File: src/rtl/atmega32a_pkg.sv
// Shared types and constants for the timer interrupt controller.
// Contents: entry-sequence state enum, TIFR bit positions, vector constants,
// source count / index width (widened when EXT_INT_EN is defined) and the
// index -> vector mapping function.
package atmega32a_pkg;

    typedef enum logic [1:0] {
        ST_IDLE,
        ST_PUSH_L,
        ST_PUSH_H,
        ST_JUMP
    } state_e;

    // TIFR / TIMSK bit positions
    localparam int unsigned TOV0_BIT  = 0;
    localparam int unsigned OCF0_BIT  = 1;
    localparam int unsigned TOV1_BIT  = 2;
    localparam int unsigned OCF1B_BIT = 3;
    localparam int unsigned OCF1A_BIT = 4;
    localparam int unsigned ICF1_BIT  = 5;
    localparam int unsigned TOV2_BIT  = 6;
    localparam int unsigned OCF2_BIT  = 7;

    localparam int unsigned VEC_W = 14;

    localparam logic [VEC_W-1:0] VEC_BASE_DEF = 14'h008;
    localparam logic [VEC_W-1:0] INT0_VEC     = 14'h002;
    localparam logic [VEC_W-1:0] INT1_VEC     = 14'h004;
    localparam logic [VEC_W-1:0] INT2_VEC     = 14'h006;

`ifdef EXT_INT_EN
    // Index 10 = INT0, 9 = INT1, 8 = INT2, 7..0 = TIFR bits.
    localparam int unsigned SRC_N = 11;
    localparam int unsigned IDX_W = 4;
`else
    localparam int unsigned SRC_N = 8;
    localparam int unsigned IDX_W = 3;
`endif

    // Map a winning source index onto its word vector address.
    function automatic logic [VEC_W-1:0] vec_of(input logic [3:0] idx,
                                                 input logic [VEC_W-1:0] base);
        logic [VEC_W-1:0] v;
        case (idx)
            4'd10:   v = INT0_VEC;
            4'd9:    v = INT1_VEC;
            4'd8:    v = INT2_VEC;
            default: v = base + VEC_W'((4'(OCF2_BIT) - idx) << 1);
        endcase
        return v;
    endfunction

endpackage

File: src/rtl/timer_interrupt_controller_if.sv
// Bus between the interrupt controller and the core / timers / stack path.
// master: controller side (drives hold, pc_*, stack_*, i_*, tifr_clear, busy).
// slave : core side (drives tifr, timsk, sreg_i, instr_boundary, pc_return, reti).
// EXT_INT_EN adds ext_flags/ext_mask inputs and ext_clear output.
interface timer_interrupt_controller_if #(
    parameter int unsigned PC_WIDTH = 14
);
    logic [7:0]          tifr;
    logic [7:0]          timsk;
    logic                sreg_i;
    logic                instr_boundary;
    logic [PC_WIDTH-1:0] pc_return;
    logic                reti;
    logic                hold;
    logic                pc_overwrite;
    logic [PC_WIDTH-1:0] pc_new;
    logic                stack_we;
    logic [7:0]          stack_data;
    logic                i_clear;
    logic                i_set;
    logic [7:0]          tifr_clear;
    logic                busy;
`ifdef EXT_INT_EN
    logic [2:0]          ext_flags;
    logic [2:0]          ext_mask;
    logic [2:0]          ext_clear;
`endif

    modport master (
        input  tifr, timsk, sreg_i, instr_boundary, pc_return, reti,
`ifdef EXT_INT_EN
        input  ext_flags, ext_mask,
        output ext_clear,
`endif
        output hold, pc_overwrite, pc_new, stack_we, stack_data,
        output i_clear, i_set, tifr_clear, busy
    );

    modport slave (
        output tifr, timsk, sreg_i, instr_boundary, pc_return, reti,
`ifdef EXT_INT_EN
        output ext_flags, ext_mask,
        input  ext_clear,
`endif
        input  hold, pc_overwrite, pc_new, stack_we, stack_data,
        input  i_clear, i_set, tifr_clear, busy
    );
endinterface

File: src/rtl/priority_encoder_8.sv
// Fixed-priority encoder: highest set request bit wins.
// Ports: req (SRC_N pending sources), valid_c (any pending), index_c (winner).
// SRC_N is 8 by default and 11 with EXT_INT_EN.
module priority_encoder_8
    import atmega32a_pkg::*;
(
    input  logic [SRC_N-1:0] req,
    output logic             valid_c,
    output logic [IDX_W-1:0] index_c
);

    // Ascending scan so the last (highest) set bit overrides lower ones.
    always_comb begin
        valid_c = 1'b0;
        index_c = '0;
        for (int unsigned i = 0; i < SRC_N; i++) begin
            if (req[i]) begin
                valid_c = 1'b1;
                index_c = IDX_W'(i);
            end
        end
    end

endmodule

File: src/rtl/timer_interrupt_controller.sv
// AVR-style timer interrupt entry: arbitrate tifr & timsk under SREG.I, then
// push the return PC (low, high), clear I, clear the serviced flag and jump.
// Ports: sysClock, rst (sync, active-high), bus (timer_interrupt_controller_if.master).
// All bus outputs are registered decodes of the next state.
// Optional EXT_INT_EN: INT0..2 sources that outrank the timers.
module timer_interrupt_controller
    import atmega32a_pkg::*;
#(
    parameter int unsigned      PC_WIDTH = 14,
    parameter logic [VEC_W-1:0] VEC_BASE = VEC_BASE_DEF
) (
    input  logic                         sysClock,
    input  logic                         rst,
    timer_interrupt_controller_if.master bus
);

    logic [SRC_N-1:0]    pending;
    logic                win_valid;
    logic [IDX_W-1:0]    win_idx;

    state_e              state_q, state_d;
    logic [PC_WIDTH-1:0] pc_q, pc_d;
    logic [IDX_W-1:0]    idx_q, idx_d;
    logic                block_q;
    logic                start;

    logic                hold_q, hold_d;
    logic                stack_we_q, stack_we_d;
    logic [7:0]          stack_data_q, stack_data_d;
    logic                pc_overwrite_q, pc_overwrite_d;
    logic [PC_WIDTH-1:0] pc_new_q, pc_new_d;
    logic                i_clear_q, i_clear_d;
    logic                i_set_q, i_set_d;
    logic [7:0]          tifr_clear_q, tifr_clear_d;
    logic                busy_q, busy_d;

`ifdef EXT_INT_EN
    logic [2:0]          ext_clear_q, ext_clear_d;
    assign pending = {bus.ext_flags[0] & bus.ext_mask[0],
                      bus.ext_flags[1] & bus.ext_mask[1],
                      bus.ext_flags[2] & bus.ext_mask[2],
                      bus.tifr & bus.timsk};
    assign bus.ext_clear = ext_clear_q;
`else
    assign pending = bus.tifr & bus.timsk;
`endif

    priority_encoder_8 u_prio (
        .req     (pending),
        .valid_c (win_valid),
        .index_c (win_idx)
    );

    // A reti coincident with its own boundary suppresses entry directly; a reti
    // seen ahead of its boundary leaves block set until that boundary passes.
    assign start = (state_q == ST_IDLE) && bus.instr_boundary && bus.sreg_i &&
                   win_valid && !block_q && !bus.reti;

    // Next state, latched request and registered output decode.
    always_comb begin
        state_d        = state_q;
        pc_d           = pc_q;
        idx_d          = idx_q;
        hold_d         = 1'b0;
        stack_we_d     = 1'b0;
        stack_data_d   = 8'h00;
        pc_overwrite_d = 1'b0;
        pc_new_d       = '0;
        i_clear_d      = 1'b0;
        i_set_d        = bus.reti;
        tifr_clear_d   = 8'h00;
        busy_d         = 1'b0;
`ifdef EXT_INT_EN
        ext_clear_d    = 3'b000;
`endif

        case (state_q)
            ST_IDLE:   if (start) state_d = ST_PUSH_L;
            ST_PUSH_L: state_d = ST_PUSH_H;
            ST_PUSH_H: state_d = ST_JUMP;
            ST_JUMP:   state_d = ST_IDLE;
            default:   state_d = ST_IDLE;
        endcase

        if (start) begin
            pc_d  = bus.pc_return;
            idx_d = win_idx;
        end

        case (state_d)
            ST_PUSH_L: begin
                hold_d       = 1'b1;
                stack_we_d   = 1'b1;
                stack_data_d = pc_d[7:0];
                busy_d       = 1'b1;
            end
            ST_PUSH_H: begin
                hold_d       = 1'b1;
                stack_we_d   = 1'b1;
                stack_data_d = 8'(pc_d >> 8);
                busy_d       = 1'b1;
            end
            ST_JUMP: begin
                hold_d         = 1'b1;
                pc_overwrite_d = 1'b1;
                pc_new_d       = PC_WIDTH'(vec_of(4'(idx_d), VEC_BASE));
                i_clear_d      = 1'b1;
                // External indices (>= 8) shift out, leaving the timer clear at 0.
                tifr_clear_d   = 8'(16'd1 << idx_d);
                busy_d         = 1'b1;
`ifdef EXT_INT_EN
                if (idx_d >= 4'd8) ext_clear_d = 3'(3'd1 << (4'd10 - idx_d));
`endif
            end
            default: ;
        endcase
    end

    always_ff @(posedge sysClock) begin
        if (rst) begin
            state_q        <= ST_IDLE;
            pc_q           <= '0;
            idx_q          <= '0;
            block_q        <= 1'b0;
            hold_q         <= 1'b0;
            stack_we_q     <= 1'b0;
            stack_data_q   <= 8'h00;
            pc_overwrite_q <= 1'b0;
            pc_new_q       <= '0;
            i_clear_q      <= 1'b0;
            i_set_q        <= 1'b0;
            tifr_clear_q   <= 8'h00;
            busy_q         <= 1'b0;
`ifdef EXT_INT_EN
            ext_clear_q    <= 3'b000;
`endif
        end else begin
            state_q        <= state_d;
            pc_q           <= pc_d;
            idx_q          <= idx_d;
            if (bus.reti && !bus.instr_boundary) block_q <= 1'b1;
            else if (bus.instr_boundary)         block_q <= 1'b0;
            hold_q         <= hold_d;
            stack_we_q     <= stack_we_d;
            stack_data_q   <= stack_data_d;
            pc_overwrite_q <= pc_overwrite_d;
            pc_new_q       <= pc_new_d;
            i_clear_q      <= i_clear_d;
            i_set_q        <= i_set_d;
            tifr_clear_q   <= tifr_clear_d;
            busy_q         <= busy_d;
`ifdef EXT_INT_EN
            ext_clear_q    <= ext_clear_d;
`endif
        end
    end

    assign bus.hold         = hold_q;
    assign bus.stack_we     = stack_we_q;
    assign bus.stack_data   = stack_data_q;
    assign bus.pc_overwrite = pc_overwrite_q;
    assign bus.pc_new       = pc_new_q;
    assign bus.i_clear      = i_clear_q;
    assign bus.i_set        = i_set_q;
    assign bus.tifr_clear   = tifr_clear_q;
    assign bus.busy         = busy_q;

endmodule

File: src/flat_wrapper.sv
// flat-port wrapper written by rule: the top's interface ports become plain ports
module timer_interrupt_controller_flat import atmega32a_pkg::*;
#(
    parameter int unsigned      PC_WIDTH = 14,
    parameter logic [VEC_W-1:0] VEC_BASE = VEC_BASE_DEF
)
  (sysClock, rst, bus_tifr, bus_timsk, bus_sreg_i, bus_instr_boundary, bus_pc_return, bus_reti, bus_hold, bus_pc_overwrite, bus_pc_new, bus_stack_we, bus_stack_data, bus_i_clear, bus_i_set, bus_tifr_clear, bus_busy);
  timer_interrupt_controller_if #(.PC_WIDTH(PC_WIDTH)) bus_i ();
  input  logic sysClock;
  input  logic rst;
  input wire logic [$bits(bus_i.tifr)-1:0] bus_tifr;
  input wire logic [$bits(bus_i.timsk)-1:0] bus_timsk;
  input wire logic [$bits(bus_i.sreg_i)-1:0] bus_sreg_i;
  input wire logic [$bits(bus_i.instr_boundary)-1:0] bus_instr_boundary;
  input wire logic [$bits(bus_i.pc_return)-1:0] bus_pc_return;
  input wire logic [$bits(bus_i.reti)-1:0] bus_reti;
  output wire logic [$bits(bus_i.hold)-1:0] bus_hold;
  output wire logic [$bits(bus_i.pc_overwrite)-1:0] bus_pc_overwrite;
  output wire logic [$bits(bus_i.pc_new)-1:0] bus_pc_new;
  output wire logic [$bits(bus_i.stack_we)-1:0] bus_stack_we;
  output wire logic [$bits(bus_i.stack_data)-1:0] bus_stack_data;
  output wire logic [$bits(bus_i.i_clear)-1:0] bus_i_clear;
  output wire logic [$bits(bus_i.i_set)-1:0] bus_i_set;
  output wire logic [$bits(bus_i.tifr_clear)-1:0] bus_tifr_clear;
  output wire logic [$bits(bus_i.busy)-1:0] bus_busy;
  assign bus_i.tifr = bus_tifr;
  assign bus_i.timsk = bus_timsk;
  assign bus_i.sreg_i = bus_sreg_i;
  assign bus_i.instr_boundary = bus_instr_boundary;
  assign bus_i.pc_return = bus_pc_return;
  assign bus_i.reti = bus_reti;
  assign bus_hold = bus_i.hold;
  assign bus_pc_overwrite = bus_i.pc_overwrite;
  assign bus_pc_new = bus_i.pc_new;
  assign bus_stack_we = bus_i.stack_we;
  assign bus_stack_data = bus_i.stack_data;
  assign bus_i_clear = bus_i.i_clear;
  assign bus_i_set = bus_i.i_set;
  assign bus_tifr_clear = bus_i.tifr_clear;
  assign bus_busy = bus_i.busy;
  timer_interrupt_controller #(.PC_WIDTH(PC_WIDTH), .VEC_BASE(VEC_BASE)) u_core (.sysClock(sysClock), .rst(rst), .bus(bus_i));
endmodule
File: config.mk
export PLATFORM = asap7
export DESIGN_NAME = timer_interrupt_controller_flat
export DESIGN_NICKNAME = d
export VERILOG_FILES = /design/src/rtl/atmega32a_pkg.sv /design/src/rtl/timer_interrupt_controller_if.sv /design/src/rtl/priority_encoder_8.sv /design/src/rtl/timer_interrupt_controller.sv /design/src/flat_wrapper.sv
export SDC_FILE = /design/constraint.sdc
export NUM_CORES = 1
export LEC_CHECK = 0
export BUFFER_PORTS_ARGS = -buffer_cell BUFx4_ASAP7_75t_R
export CORE_MARGIN = 1.2
export CORE_UTILIZATION = 48
export CORNER = TC
export CTS_BUF_LIST = BUFx16f_ASAP7_75t_R
export DETAILED_ROUTE_END_ITERATION = 10
export PLACE_DENSITY = 0.79
export SYNTH_ARGS = -nofsm -noshare
export SYNTH_HDL_FRONTEND = slang
export SYNTH_SLANG_ARGS = --single-unit
File: constraint.sdc
# times in ps, capacitances in fF
create_clock -name sysClock -period 340 [get_ports sysClock]
set_input_delay 34 -clock sysClock [delete_from_list [all_inputs] [get_ports sysClock]]
set_output_delay 34 -clock sysClock [all_outputs]
set_load 10 [all_outputs]
# After elaboration in Yosys (flattened, before gate mapping)
# Index checks and enable logic that the tools add are counted.
[word_totals]
ff_bits = 54
latch_bits = 0
ram_bits = 0
romBits = 0
input_bits = 35
out_inout_bits = 36
word_cells = 61
mem_count = 0
[classes]
add_sub_neg = 2
multipliers = 0
div = 0
n_lt_le_gt_ge = 0
eq_ne = 6
n_shift = 1
mux = 25
n_bitwise = 2
reduce_logical = 14
[op_table]
columns = ["cell", "n"]
rows = [
  ["$mux W3", 7],
  ["$pmux W8 S2", 1],
  ["$add A4 B14 Y14 const A", 1],
  ["$mux W1", 14],
  ["$mux W14", 1],
  ["$and A8 B8 Y8", 1],
  ["$eq A2 B2 Y1 const B", 4],
  ["$pmux W2 S4", 1],
  ["$shl A1 B3 Y8 const A", 1],
  ["$logic_and A1 B1 Y1", 6],
  ["$eq A2 B1 Y1 const B", 2],
  ["$reduce_or A2 Y1", 2],
  ["$sub A3 B3 Y4 const A", 1],
  ["$logic_not A1 Y1", 3],
  ["$reduce_or A3 Y1", 1],
  ["$logic_not A2 Y1", 1],
  ["$mux W2", 1],
  ["$reduce_bool A2 Y1", 1],
  ["$not A1 Y1", 1],
]

# Logic depth before layout (Yosys ltp)
# Gate-level depths: netlist (run 1).
[depth]
word_depth = 17
depth_mapped = 7
depth_no_buf = 5

# By module
# Synthesis (run 1) repeated with hierarchy kept, for this count alone.
[unflattened]
cells_unflattened = 191
area_unflattened_um2 = 23.590
[modules_own_cells]
columns = ["mod", "n_inst", "cells_per_inst", "area_each_um2", "seq_area_each_um2"]
rows = [
  ["timer_interrupt_controller", 1, 181, 22.686, 10.498],
  ["priority_encoder_8", 1, 10, 0.904, 0.000],
]

# Worst setup path before layout (run 1)
# No wires, ideal clock.
[synth_timing]
path_kind = "reg2reg"
from = "reg u_core.state_q[1]"
to = "reg u_core.tifr_clear_q[5] (netlist: u_core.bus.tifr_clear[5])"
setup_ps = 20.5
arrival_ps = 250.7
t_required_ps = 319.5
slack_ps = 68.8
path_stages_with_launch = 8
n_path_buf = 2
synth_period_minus_slack_ps = 271.2
path_cell_list = "DFFHQNx1 > AND4x1 > AND3x1 > BUFx6f > AO21x2 > AND3x4 > BUFx6f > AND4x2"
[synth_via]
elab_chain_len = 11
elab_cells_between_ends = 16
cone_classes = "eq/ne: 4; shift: 1; mux: 3; bitwise: 1; reduce/logical: 7"
[synth_rtl]
columns = ["element", "line", "rtl"]
rows = [
  ["start, declared", "timer_interrupt_controller.sv:21", "state_e state_q, state_d;"],
  ["start signal, assigned", "timer_interrupt_controller.sv:138", "state_q <= state_d;"],
  ["$logic_not A2 Y1", "timer_interrupt_controller.sv:56, timer_interrupt_controller.sv:77", ""],
  ["$logic_and A1 B1 Y1 (3 in series)", "timer_interrupt_controller.sv:56", "assign start = (state_q == ST_IDLE) && bus.instr_boundary && bus.sreg_i &&"],
  ["$logic_and A1 B1 Y1 (2 in series)", "timer_interrupt_controller.sv:57", "win_valid && !block_q && !bus.reti;"],
  ["$mux W2", "timer_interrupt_controller.sv:78", "ST_IDLE: if (start) state_d = ST_PUSH_L;"],
  ["$pmux W2 S4", "timer_interrupt_controller.sv:77", "case (state_q)"],
  ["$eq A2 B2 Y1", "timer_interrupt_controller.sv:90", "case (state_d)"],
  ["$not A1 Y1 (no line)", "n/a", ""],
  ["$reduce_or A2 Y1 (no line)", "n/a", ""],
  ["end signal, assigned", "timer_interrupt_controller.sv:150", "tifr_clear_q <= tifr_clear_d;"],
  ["end, declared", "timer_interrupt_controller.sv:34", "logic [7:0] tifr_clear_q, tifr_clear_d;"],
]
# Several ways; a longest one is shown, not always the timed one.
# A chain may end at the register's enable or synchronous reset.

# Worst setup path in the final report (run 1)
[layout_timing]
from = "reg u_core.state_q[1]"
to = "reg u_core.stack_data_q[1] (netlist: u_core.bus.stack_data[1])"
[layout_via]
elab_chain_len = 10
elab_cells_between_ends = 15
cone_classes = "eq/ne: 5; mux: 4; reduce/logical: 6"
[layout_rtl]
columns = ["element", "line", "rtl"]
rows = [
  ["$logic_not A2 Y1", "timer_interrupt_controller.sv:56, timer_interrupt_controller.sv:77", ""],
  ["$logic_and A1 B1 Y1 (3 in series)", "timer_interrupt_controller.sv:56", ""],
  ["$logic_and A1 B1 Y1 (2 in series)", "timer_interrupt_controller.sv:57", ""],
  ["$mux W2", "timer_interrupt_controller.sv:78", ""],
  ["$pmux W2 S4", "timer_interrupt_controller.sv:77", ""],
  ["$eq A2 B2 Y1 or $eq A2 B1 Y1 (tied branches)", "timer_interrupt_controller.sv:90", ""],
  ["$pmux W8 S2 *", "timer_interrupt_controller.sv:90", ""],
  ["end signal, assigned", "timer_interrupt_controller.sv:145", "stack_data_q <= stack_data_d;"],
  ["end, declared", "timer_interrupt_controller.sv:29", "logic [7:0] stack_data_q, stack_data_d;"],
]
# Every way passes the cells marked *; elsewhere a longest branch is shown, timed or not.

==> impl_metrics.tcl, run 1 <==
set metrics [dict create \
    synth_compound_area_frac 0.207 \
    synthSimpleGateAreaFrac 0.175 \
    grt_usage 0.0647 \
    overflow 0 \
    cts_root_buf "BUFx16f" \
    rows 24 \
    gp_congestion 0.501 \
    hold_viol_final 0 \
    setup_tns_ps 0 \
    cap_viol_max_count 0 \
    setup_viol 0 \
    via_per_inst 5.64 \
    cts_hold_buffers 0 \
    tightest_slew_ps 76.1 \
    r2r_slack_ps 47 \
    detail_route.first_pass.iterations 3 \
    relSlewSlack 0.762 \
    start_util 0.506 \
    postCtsSetupBuffers 0 \
    grt_pass1_vias 1530 \
    dpl.hpwl_um 371 \
    synth_fa_ha_area_frac 0 \
    clk_pin_slew_ps 10 \
    p_leak_nw 30.8 \
    powerDensity_mw_per_mm2 12200 \
    arrival_ps 327 \
    cts_made_buffers 5 \
    die_w_um 9.16 \
    core_area_sq_um 43.4 \
    n_antenna_cell 0 \
    cp_max_fo 13 \
    final_cell_mix "BUFx4 (60), DFFHQNx1 (36), INVx1 (31), OA211x2 (10), TIELOx1 (10)" \
    crit_required_ps 374 \
    period_needed_ps 293 \
    final_max_slew_viol_count 0 \
    dp_worst_setup_slack_ps 49.2 \
    boundaryPins 71 \
    endpoint_kind "flop" \
    fp.dieArea_sq_um 84.0 \
    synthXorXnorAreaFrac 0.00730 \
    grt_first_pass_wirelength_um 702 \
    wl_per_cell_um 1.57 \
    vias 1552 \
    synthCells 166 \
    ant_nets 0 \
    htreeDepth 2 \
    die_h_um 9.16 \
    portBuffers 60 \
    clk_latency_ps 40 \
    ys_types 31 \
    clock-sinks 36 \
    drtIter0Drc 24 \
    r2r_cells 6 \
    cts_tree "built" \
    fillers 219 \
    yosys_warnings 1 \
    cp-startpoint "u_core.state_q[1]" \
    synth_comb_area_leader "compound AO/OA/AOI/OAI gates" \
    vdd_drop_max_mv 3.73 \
    final_layout_size_suffix_gt1_frac 0.449 \
    rsz0062_at_grt "no" \
    setup_ws_ps 47.3 \
    status "finished clean" \
    drcViolationCount 0 \
    fin_crit_sh 0.861 \
    wl_um 432 \
    ys_seq_area_frac 0.478 \
    syn_area_per_cell_sq_um 0.132 \
    hp-class "in2reg" \
    path_class "reg2reg" \
    dp.cells 267 \
    nNetsFinal 261 \
    syn_area_sq_um 22.0 \
    grt_max_degree 14 \
    cts_buffer_depth 2 \
    fmax_mhz 3420 \
    final.setup_skew_ps 2.36 \
    area_delta_synth_final_pct 39.2 \
    final_common_cell "BUFx4" \
    ys_ff_latch 36 \
    cts_resized 0 \
    crit_path_start_kind "flop" \
    layout.cells.non_filler 275 \
    finalPower_w 0.000372 \
    r2r-start "u_core.state_q[1]" \
    endpoint "u_core.bus.stack_data[1]" \
    timing.rr.end "u_core.bus.stack_data[1]" \
]
metrics by stage:
stage,area [sq um],hold WS [ps],utilization
2_1_floorplan,22.4,30.5,-
3_3_place_gp,28.5,55.7,0.657
3_5_place_dp,28.5,55.6,0.657
4_1_cts,30.6,12.9,0.704
5_1_grt,30.6,12.2,0.704
6_report,30.6,13.3,0.704
cell type report:
type | instances | area, sq um | area share
clock buffers | 6 | 1.92 | 0.0630
inverters | 32 | 1.41 | 0.0463
tie cells | 10 | 0.437 | 0.0143
flip-flops and latches | 36 | 10.5 | 0.344
multi-input cells | 80 | 8.54 | 0.280
well taps | 48 | 1.40 | 0.0458
clock inverters | 2 | 0.131 | 0.00429
repair buffers | 61 | 6.21 | 0.203
logic make-up after synthesis:
| kind of cell | Yosys count |
|---|---|
| xor gates and xnor gates | 1 |
| AOI/OAI and AO/OA | 39 |
| DFF | 36 |
| other | 1 |
| buffers and inverters | 49 |
| and+or+nand+nor | 40 |
registers in the layout, summed over array words and instances, names as in the netlist:
name                     cells
u_core.bus.stack_data        8
u_core.bus.tifr_clear        8
u_core.pc_q                  6
u_core.bus.pc_new            4
u_core.idx_q                 3
u_core.state_q               2
u_core.block_q               1
u_core.bus.hold              1
u_core.bus.i_set             1
u_core.bus.pc_overwrite      1
u_core.bus.stack_we          1
layer usage:
metal / global-route usage / wire [um] / vias up
M6: 0 / 0 / 0
M3: 0.124 / 199 / 101
M2: 0.126 / 164 / 768
M4: 0.0319 / 36 / 37
M1: - / - / 646
M7: 0 / 0 / -
M5: 0.0346 / 30 / 0
how the worst min path moves through the flow:
stage	from	endpoint	slack [ps]	cells after the start
3_3_place_gp	bus_instr_boundary	u_core.block_q	56	2
4_1_cts	bus_instr_boundary	u_core.block_q	13	2
5_1_grt	bus_instr_boundary	u_core.block_q	12	2
3_5_place_dp	bus_instr_boundary	u_core.block_q	56	2
6_report	bus_instr_boundary	u_core.block_q	13	2
2_1_floorplan	bus_instr_boundary	u_core.block_q	30	1
synth_stat cells, drive strengths merged:
master	number	area (sq um)
NOR2	2	0.175
AND4	5	0.539
OAI21	1	0.117
AOI221	1	0.204
AO22	5	0.656
AO32	4	0.467
OA211	10	1.17
DFFHQN	36	10.5
TIELO	1	0.0437
OR4	1	0.117
AND2	7	0.612
XNOR2	1	0.160
AOI21	4	0.467
AO21	9	0.802
OA21	2	0.204
AND3	8	0.816
BUF	17	1.46
OR3	1	0.0875
AO221	1	0.146
AOI22	1	0.146
NAND2	10	0.933
AOI211	1	0.175
OR2	6	0.554
INV	32	1.41
worst max-delay path, stage by stage, from the launching register on:
cell and delay [ps]:
DFFHQNx1 68, AND4x1 37, AND3x1 55, NAND2x2 35
BUFx3 35, OR2x2 26, AO32x1 29
report_power, final:
| group | total [W] | switching (W) | internal (W) |
|---|---|---|---|
| Sequential | 0.000137 | 0.00000221 | 0.000135 |
| Combinational | 0.0000591 | 0.0000349 | 0.0000241 |
| Clock | 0.000176 | 0.0000531 | 0.000123 |
| Total | 0.000372 | 0.0000902 | 0.000282 |
Power figures use the tool's default switching activity.
==> inputs of run 2 (changes only) <==
Settings changed: REMOVE_ABC_BUFFERS set to 1.
==> run 2 against run 1 <==
  * Utilization fell by 1.0 points
  * Largest power group unchanged
  * Register-to-register slack lost 8 ps
  * Maximum frequency shrank 2.5%
  * First-iteration DRC count is 79% lower
  * Highest routed layer unchanged
  * Final area decreased by 1.4%
==> impl_metrics.tcl, run 2 (synthesis gave the netlist of run 1 again) <==
set metrics [dict create \
    detail_route.first_pass.iterations 2 \
    gp_congestion 0.508 \
    clk_latency_ps 39 \
    busiest_layer "M3" \
    arrival_ps 325 \
    cts_resized 0 \
    crit_path_start_kind "flop" \
    grt_use_m3 0.130 \
    clock-sinks 36 \
    die_w_um 9.16 \
    hold_start "bus_instr_boundary" \
    nNetsFinal 260 \
    slowest_delay_ps 68 \
    crit_required_ps 365 \
    hold_ws_ps 13.9 \
    cap_viol_max_count 0 \
    tightest_slew_ps 82.6 \
    grtUsagem4 0.0262 \
    start_util 0.506 \
    drcViolationCount 0 \
    n_antenna_cell 0 \
    period_needed_ps 300 \
    p_leak_nw 30.1 \
    setup_tns_ps 0 \
    grt_max_degree 19 \
    vias 1564 \
    fillers 247 \
    grtUsagem2 0.115 \
    crit_cells 5 \
    endpoint_kind "flop" \
    vdd_drop_max_mv 3.19 \
    r2r_cells 5 \
    wl_um 433 \
    grt_first_pass_wirelength_um 697 \
    area_delta_synth_final_pct 37.2 \
    timing.rr.end "u_core.bus.tifr_clear[2]" \
    fin_crit_sh 0.883 \
    cts_hold_buffers 0 \
    path_class "reg2reg" \
    final_common_cell "BUFx4" \
    multi_input_area_sq_um 8.54 \
    cts_buffer_depth 2 \
    min_to "u_core.block_q" \
    fmax_mhz 3330 \
    final_layout_size_suffix_gt1_frac 0.440 \
    postCtsSetupBuffers 0 \
    dpl.hpwl_um 364 \
    grt_usage 0.0647 \
    drtIter0Drc 5 \
    final.setup_skew_ps 1.95 \
    whs_path_depth 2 \
    crit_family "simple AND/OR/NAND/NOR gates" \
    via_per_inst 5.73 \
    final_max_slew_viol_count 0 \
    htreeDepth 2 \
    r2r-start "u_core.state_q[1]" \
    path_cells "AND4x1 -> AND3x1 -> NAND2x2 -> AOI221x1 -> OA211x2" \
    overflow 0 \
    cp_max_fo 18 \
    grt_pass1_vias 1550 \
    powerDensity_mw_per_mm2 11500 \
    worst-path-buf-inv 0 \
    cp_slowest_cell "DFFHQNx1" \
    r2r_slack_ps 40 \
    boundaryPins 71 \
    cts_root_buf "BUFx16f" \
    status "finished clean" \
    clk_pin_slew_ps 10 \
    rsz0062_at_grt "no" \
    setup_viol 0 \
    final_cell_mix "BUFx4 (60), DFFHQNx1 (36), INVx1 (32), OA211x2 (10), TIELOx1 (10)" \
    cts_tree "built" \
    core_area_sq_um 43.4 \
    wl_per_cell_um 1.59 \
    portBuffers 60 \
    die_h_um 9.16 \
    hp-class "in2reg" \
    rows 24 \
    ant_nets 0 \
    regArea_sq_um 10.5 \
    fp.dieArea_sq_um 84.0 \
    cts_made_buffers 5 \
    hold_viol_final 0 \
    relSlewSlack 0.742 \
]
## run 2: cell count changes in the layout (fill, tap and decap cells not counted), sizes merged
cell / previous run / this run
BUF: 67 / 65
## run 2: area by class of cell
type / instances / area share
tie cells: 10 / 0.0145
clock buffers: 5 / 0.0532
repair buffers: 60 / 0.203
inverters: 32 / 0.0470
multi-input cells: 80 / 0.284
well taps: 48 / 0.0465
clock inverters: 2 / 0.00339
flip-flops and latches: 36 / 0.348
## run 2: per-layer routing
layer  routed length (um)  vias to the layer above
M1                      -                      643
M3                    211                      102
M7                      0                        -
M2                    146                      772
M5                     36                        0
M4                     39                       47
M6                      0                        0
## run 2: worst max path at each step
stage                     slack (ps)                       end               from
after floorplan                   64  u_core.bus.tifr_clear[0]  u_core.state_q[1]
after global placement            44  u_core.bus.tifr_clear[1]        bus_tifr[4]
after detailed placement          37  u_core.bus.tifr_clear[5]        bus_tifr[4]
after CTS                         43  u_core.bus.tifr_clear[2]  u_core.state_q[1]
after global routing              31  u_core.bus.tifr_clear[2]  u_core.state_q[1]
final                             40  u_core.bus.tifr_clear[2]  u_core.state_q[1]
## run 2: report_power, final
group           total, W  switching [W]  internal [W]
clock           0.000151      0.0000482      0.000103
sequential      0.000137     0.00000214      0.000135
combinational  0.0000591      0.0000351     0.0000239
total           0.000347      0.0000855      0.000261
## run 2: worst reg2reg max path: stages, from the launching register on
cell and delay [ps]:
DFFHQNx1 68, AND4x1 37, AND3x1 54, NAND2x2 43
AOI221x1 46, OA211x2 39
## run 2: metrics by stage
step	worst slack [ps]	instances	power (W)	cell area, sq um	utilization
after floorplan	63.5	158	0.000178	20.9	-
after global placement	43.5	266	0.000198	28.4	0.655
after detailed placement	37.0	266	0.000199	28.4	0.655
after CTS	43.3	273	0.000348	30.1	0.694
after global routing	30.5	273	0.000354	30.1	0.694
final	39.8	273	0.000347	30.1	0.694
==> inputs of run 3 (changes only) <==
Settings changed: BUFFER_PORTS_ARGS -buffer_cell BUFx4_ASAP7_75t_R to -buffer_cell BUFx3_ASAP7_75t_R, CTS_CLUSTER_SIZE set to 12.
==> run 3 against run 2 <==
  * Critical path depth grew 1
  * Sequential cell count is the same
  * Utilization down 1.6 points
  * Sequential share of layout area rose by 0.85 points
  * Worst setup slack improved by 14 ps
  * Die area stayed put
  * Final area fell by 2.4%
  * Via count is 4.0% lower
  * Global-route usage down 0.81 points
  * Wire length shrank 13%
  * Non-clock buffer count up 1
  * Register-to-register slack better by 14 ps
  * Critical path type unchanged
  * Largest cell class unchanged
==> impl_metrics.tcl, run 3 (synthesis gave the netlist of run 1 again) <==
set metrics [dict create \
    status "finished clean" \
    area_delta_synth_final_pct 33.9 \
    cts_made_buffers 5 \
    overflow 0 \
    postCtsSetupBuffers 0 \
    r2r_cells 6 \
    cap_viol_max_count 0 \
    power_switching_w 0.0000876 \
    final.setup_skew_ps 3.38 \
    fp.dieArea_sq_um 84.0 \
    cp_max_fo 14 \
    tightest_slew_ps 75.0 \
    rows 24 \
    cts_resized 0 \
    setup_viol 0 \
    cts_tree "built" \
    drtIter0Drc 62 \
    fmax_mhz 3500 \
    finalPower_w 0.000348 \
    clk_latency_ps 40 \
    die_h_um 9.16 \
    endpoint "u_core.bus.stack_data[3]" \
    r2r-start "u_core.state_q[1]" \
    r2r_slack_ps 54 \
    final_max_slew_viol_count 0 \
    wl_um 378 \
    grt_usage 0.0566 \
    rsz0062_at_grt "no" \
    die_w_um 9.16 \
    slowest_delay_ps 68 \
    crit_required_ps 373 \
    cp-startpoint "u_core.state_q[1]" \
    crit_path_start_kind "flop" \
    boundaryPins 71 \
    ant_nets 0 \
    hold_start "bus_instr_boundary" \
    final_cell_mix "BUFx3 (61), DFFHQNx1 (36), INVx1 (32), OA211x2 (10), TIELOx1 (10)" \
    final_layout_size_suffix_gt1_frac 0.445 \
    combinationalPowerShare 0.163 \
    start_util 0.506 \
    fin_crit_sh 0.840 \
    p_leak_nw 29.0 \
    n_antenna_cell 0 \
    cts_hold_buffers 0 \
    htreeDepth 2 \
    cp_slowest_cell "DFFHQNx1" \
    via_per_inst 5.46 \
    timing.rr.end "u_core.bus.stack_data[3]" \
    path_class "reg2reg" \
    cts_root_buf "BUFx16f" \
    gp_congestion 0.494 \
    clk_pin_slew_ps 10 \
    arrival_ps 319 \
    detail_route.first_pass.iterations 3 \
    core_area_sq_um 43.4 \
    path_cells "AND4x1 -> AND3x1 -> NAND2x2 -> BUFx3 -> OA211x2 -> AO21x1" \
    power.internal_w 0.000260 \
    nNetsFinal 261 \
    fillers 231 \
    vias 1502 \
    cts_buffer_depth 2 \
    hp-class "in2reg" \
    grt_first_pass_wirelength_um 620 \
    portBuffers 60 \
    vdd_drop_max_mv 3.55 \
    clkPwrFrac 0.444 \
    hold_ws_ps 4.10 \
    netSwitchingFraction 0.252 \
    p_seq_frac 0.394 \
    hold_viol_final 0 \
    period_needed_ps 286 \
    drcViolationCount 0 \
    powerDensity_mw_per_mm2 11800 \
    dpl.hpwl_um 319 \
    endpoint_kind "flop" \
    clock-sinks 36 \
    grt_max_degree 15 \
    setup_tns_ps 0 \
    final_common_cell "BUFx3" \
    relSlewSlack 0.766 \
    wl_per_cell_um 1.37 \
    grt_pass1_vias 1487 \
]
-- run 3: critical path: cells and delay by family, from the launching register on --
kind / cells / cell delay, ps
compound gates: 2 / 60
buf+inv: 1 / 34
flops: 1 / 68
simple gates: 3 / 113
-- run 3: power by group through the flow --
| stage | combinational, W | sequential (W) | clock, W |
|---|---|---|---|
| 2_1_floorplan | 0.0000390 | 0.000139 | 0 |
| 3_3_place_gp | 0.0000566 | 0.000140 | 0 |
| 3_5_place_dp | 0.0000566 | 0.000140 | 0 |
| 4_1_cts | 0.0000567 | 0.000137 | 0.000156 |
| 5_1_grt | 0.0000588 | 0.000137 | 0.000159 |
| 6_report | 0.0000565 | 0.000137 | 0.000154 |
-- run 3: how the worst min path moves through the flow --
stage / end / depth (start not counted)
4_1_cts: u_core.block_q / 2
3_3_place_gp: u_core.block_q / 2
2_1_floorplan: u_core.bus.hold / 1
6_report: u_core.block_q / 2
5_1_grt: u_core.block_q / 2
3_5_place_dp: u_core.block_q / 2
-- run 3: stage by stage --
step / setup slack (ps) / utilization / area [sq um] / instances
2_1_floorplan: 63.5 / - / 20.9 / 158
3_3_place_gp: 64.6 / 0.637 / 27.6 / 267
3_5_place_dp: 60.4 / 0.637 / 27.6 / 267
4_1_cts: 56.6 / 0.678 / 29.4 / 275
5_1_grt: 44.6 / 0.678 / 29.4 / 275
6_report: 54.3 / 0.678 / 29.4 / 275
-- run 3: layout make-up --
cell class / instances / area, sq um / share of cell area
Sequential cell: 36 / 10.5 / 0.357
Tap cell: 48 / 1.40 / 0.0476
Tie cell: 10 / 0.437 / 0.0149
Clock inverter: 3 / 0.175 / 0.00595
Clock buffer: 5 / 1.60 / 0.0545
Inverter: 32 / 1.41 / 0.0481
Timing Repair Buffer: 61 / 5.34 / 0.181
Multi-Input combinational cell: 80 / 8.54 / 0.291
-- run 3: routing by layer --
layer | global-route usage | wire [um] | up-vias
M6 | 0 | 0 | 0
M5 | 0.0425 | 38 | 0
M1 | - | - | 646
M3 | 0.0974 | 161 | 117
M7 | 0 | 0 | -
M2 | 0.113 | 138 | 702
M4 | 0.0271 | 39 | 37
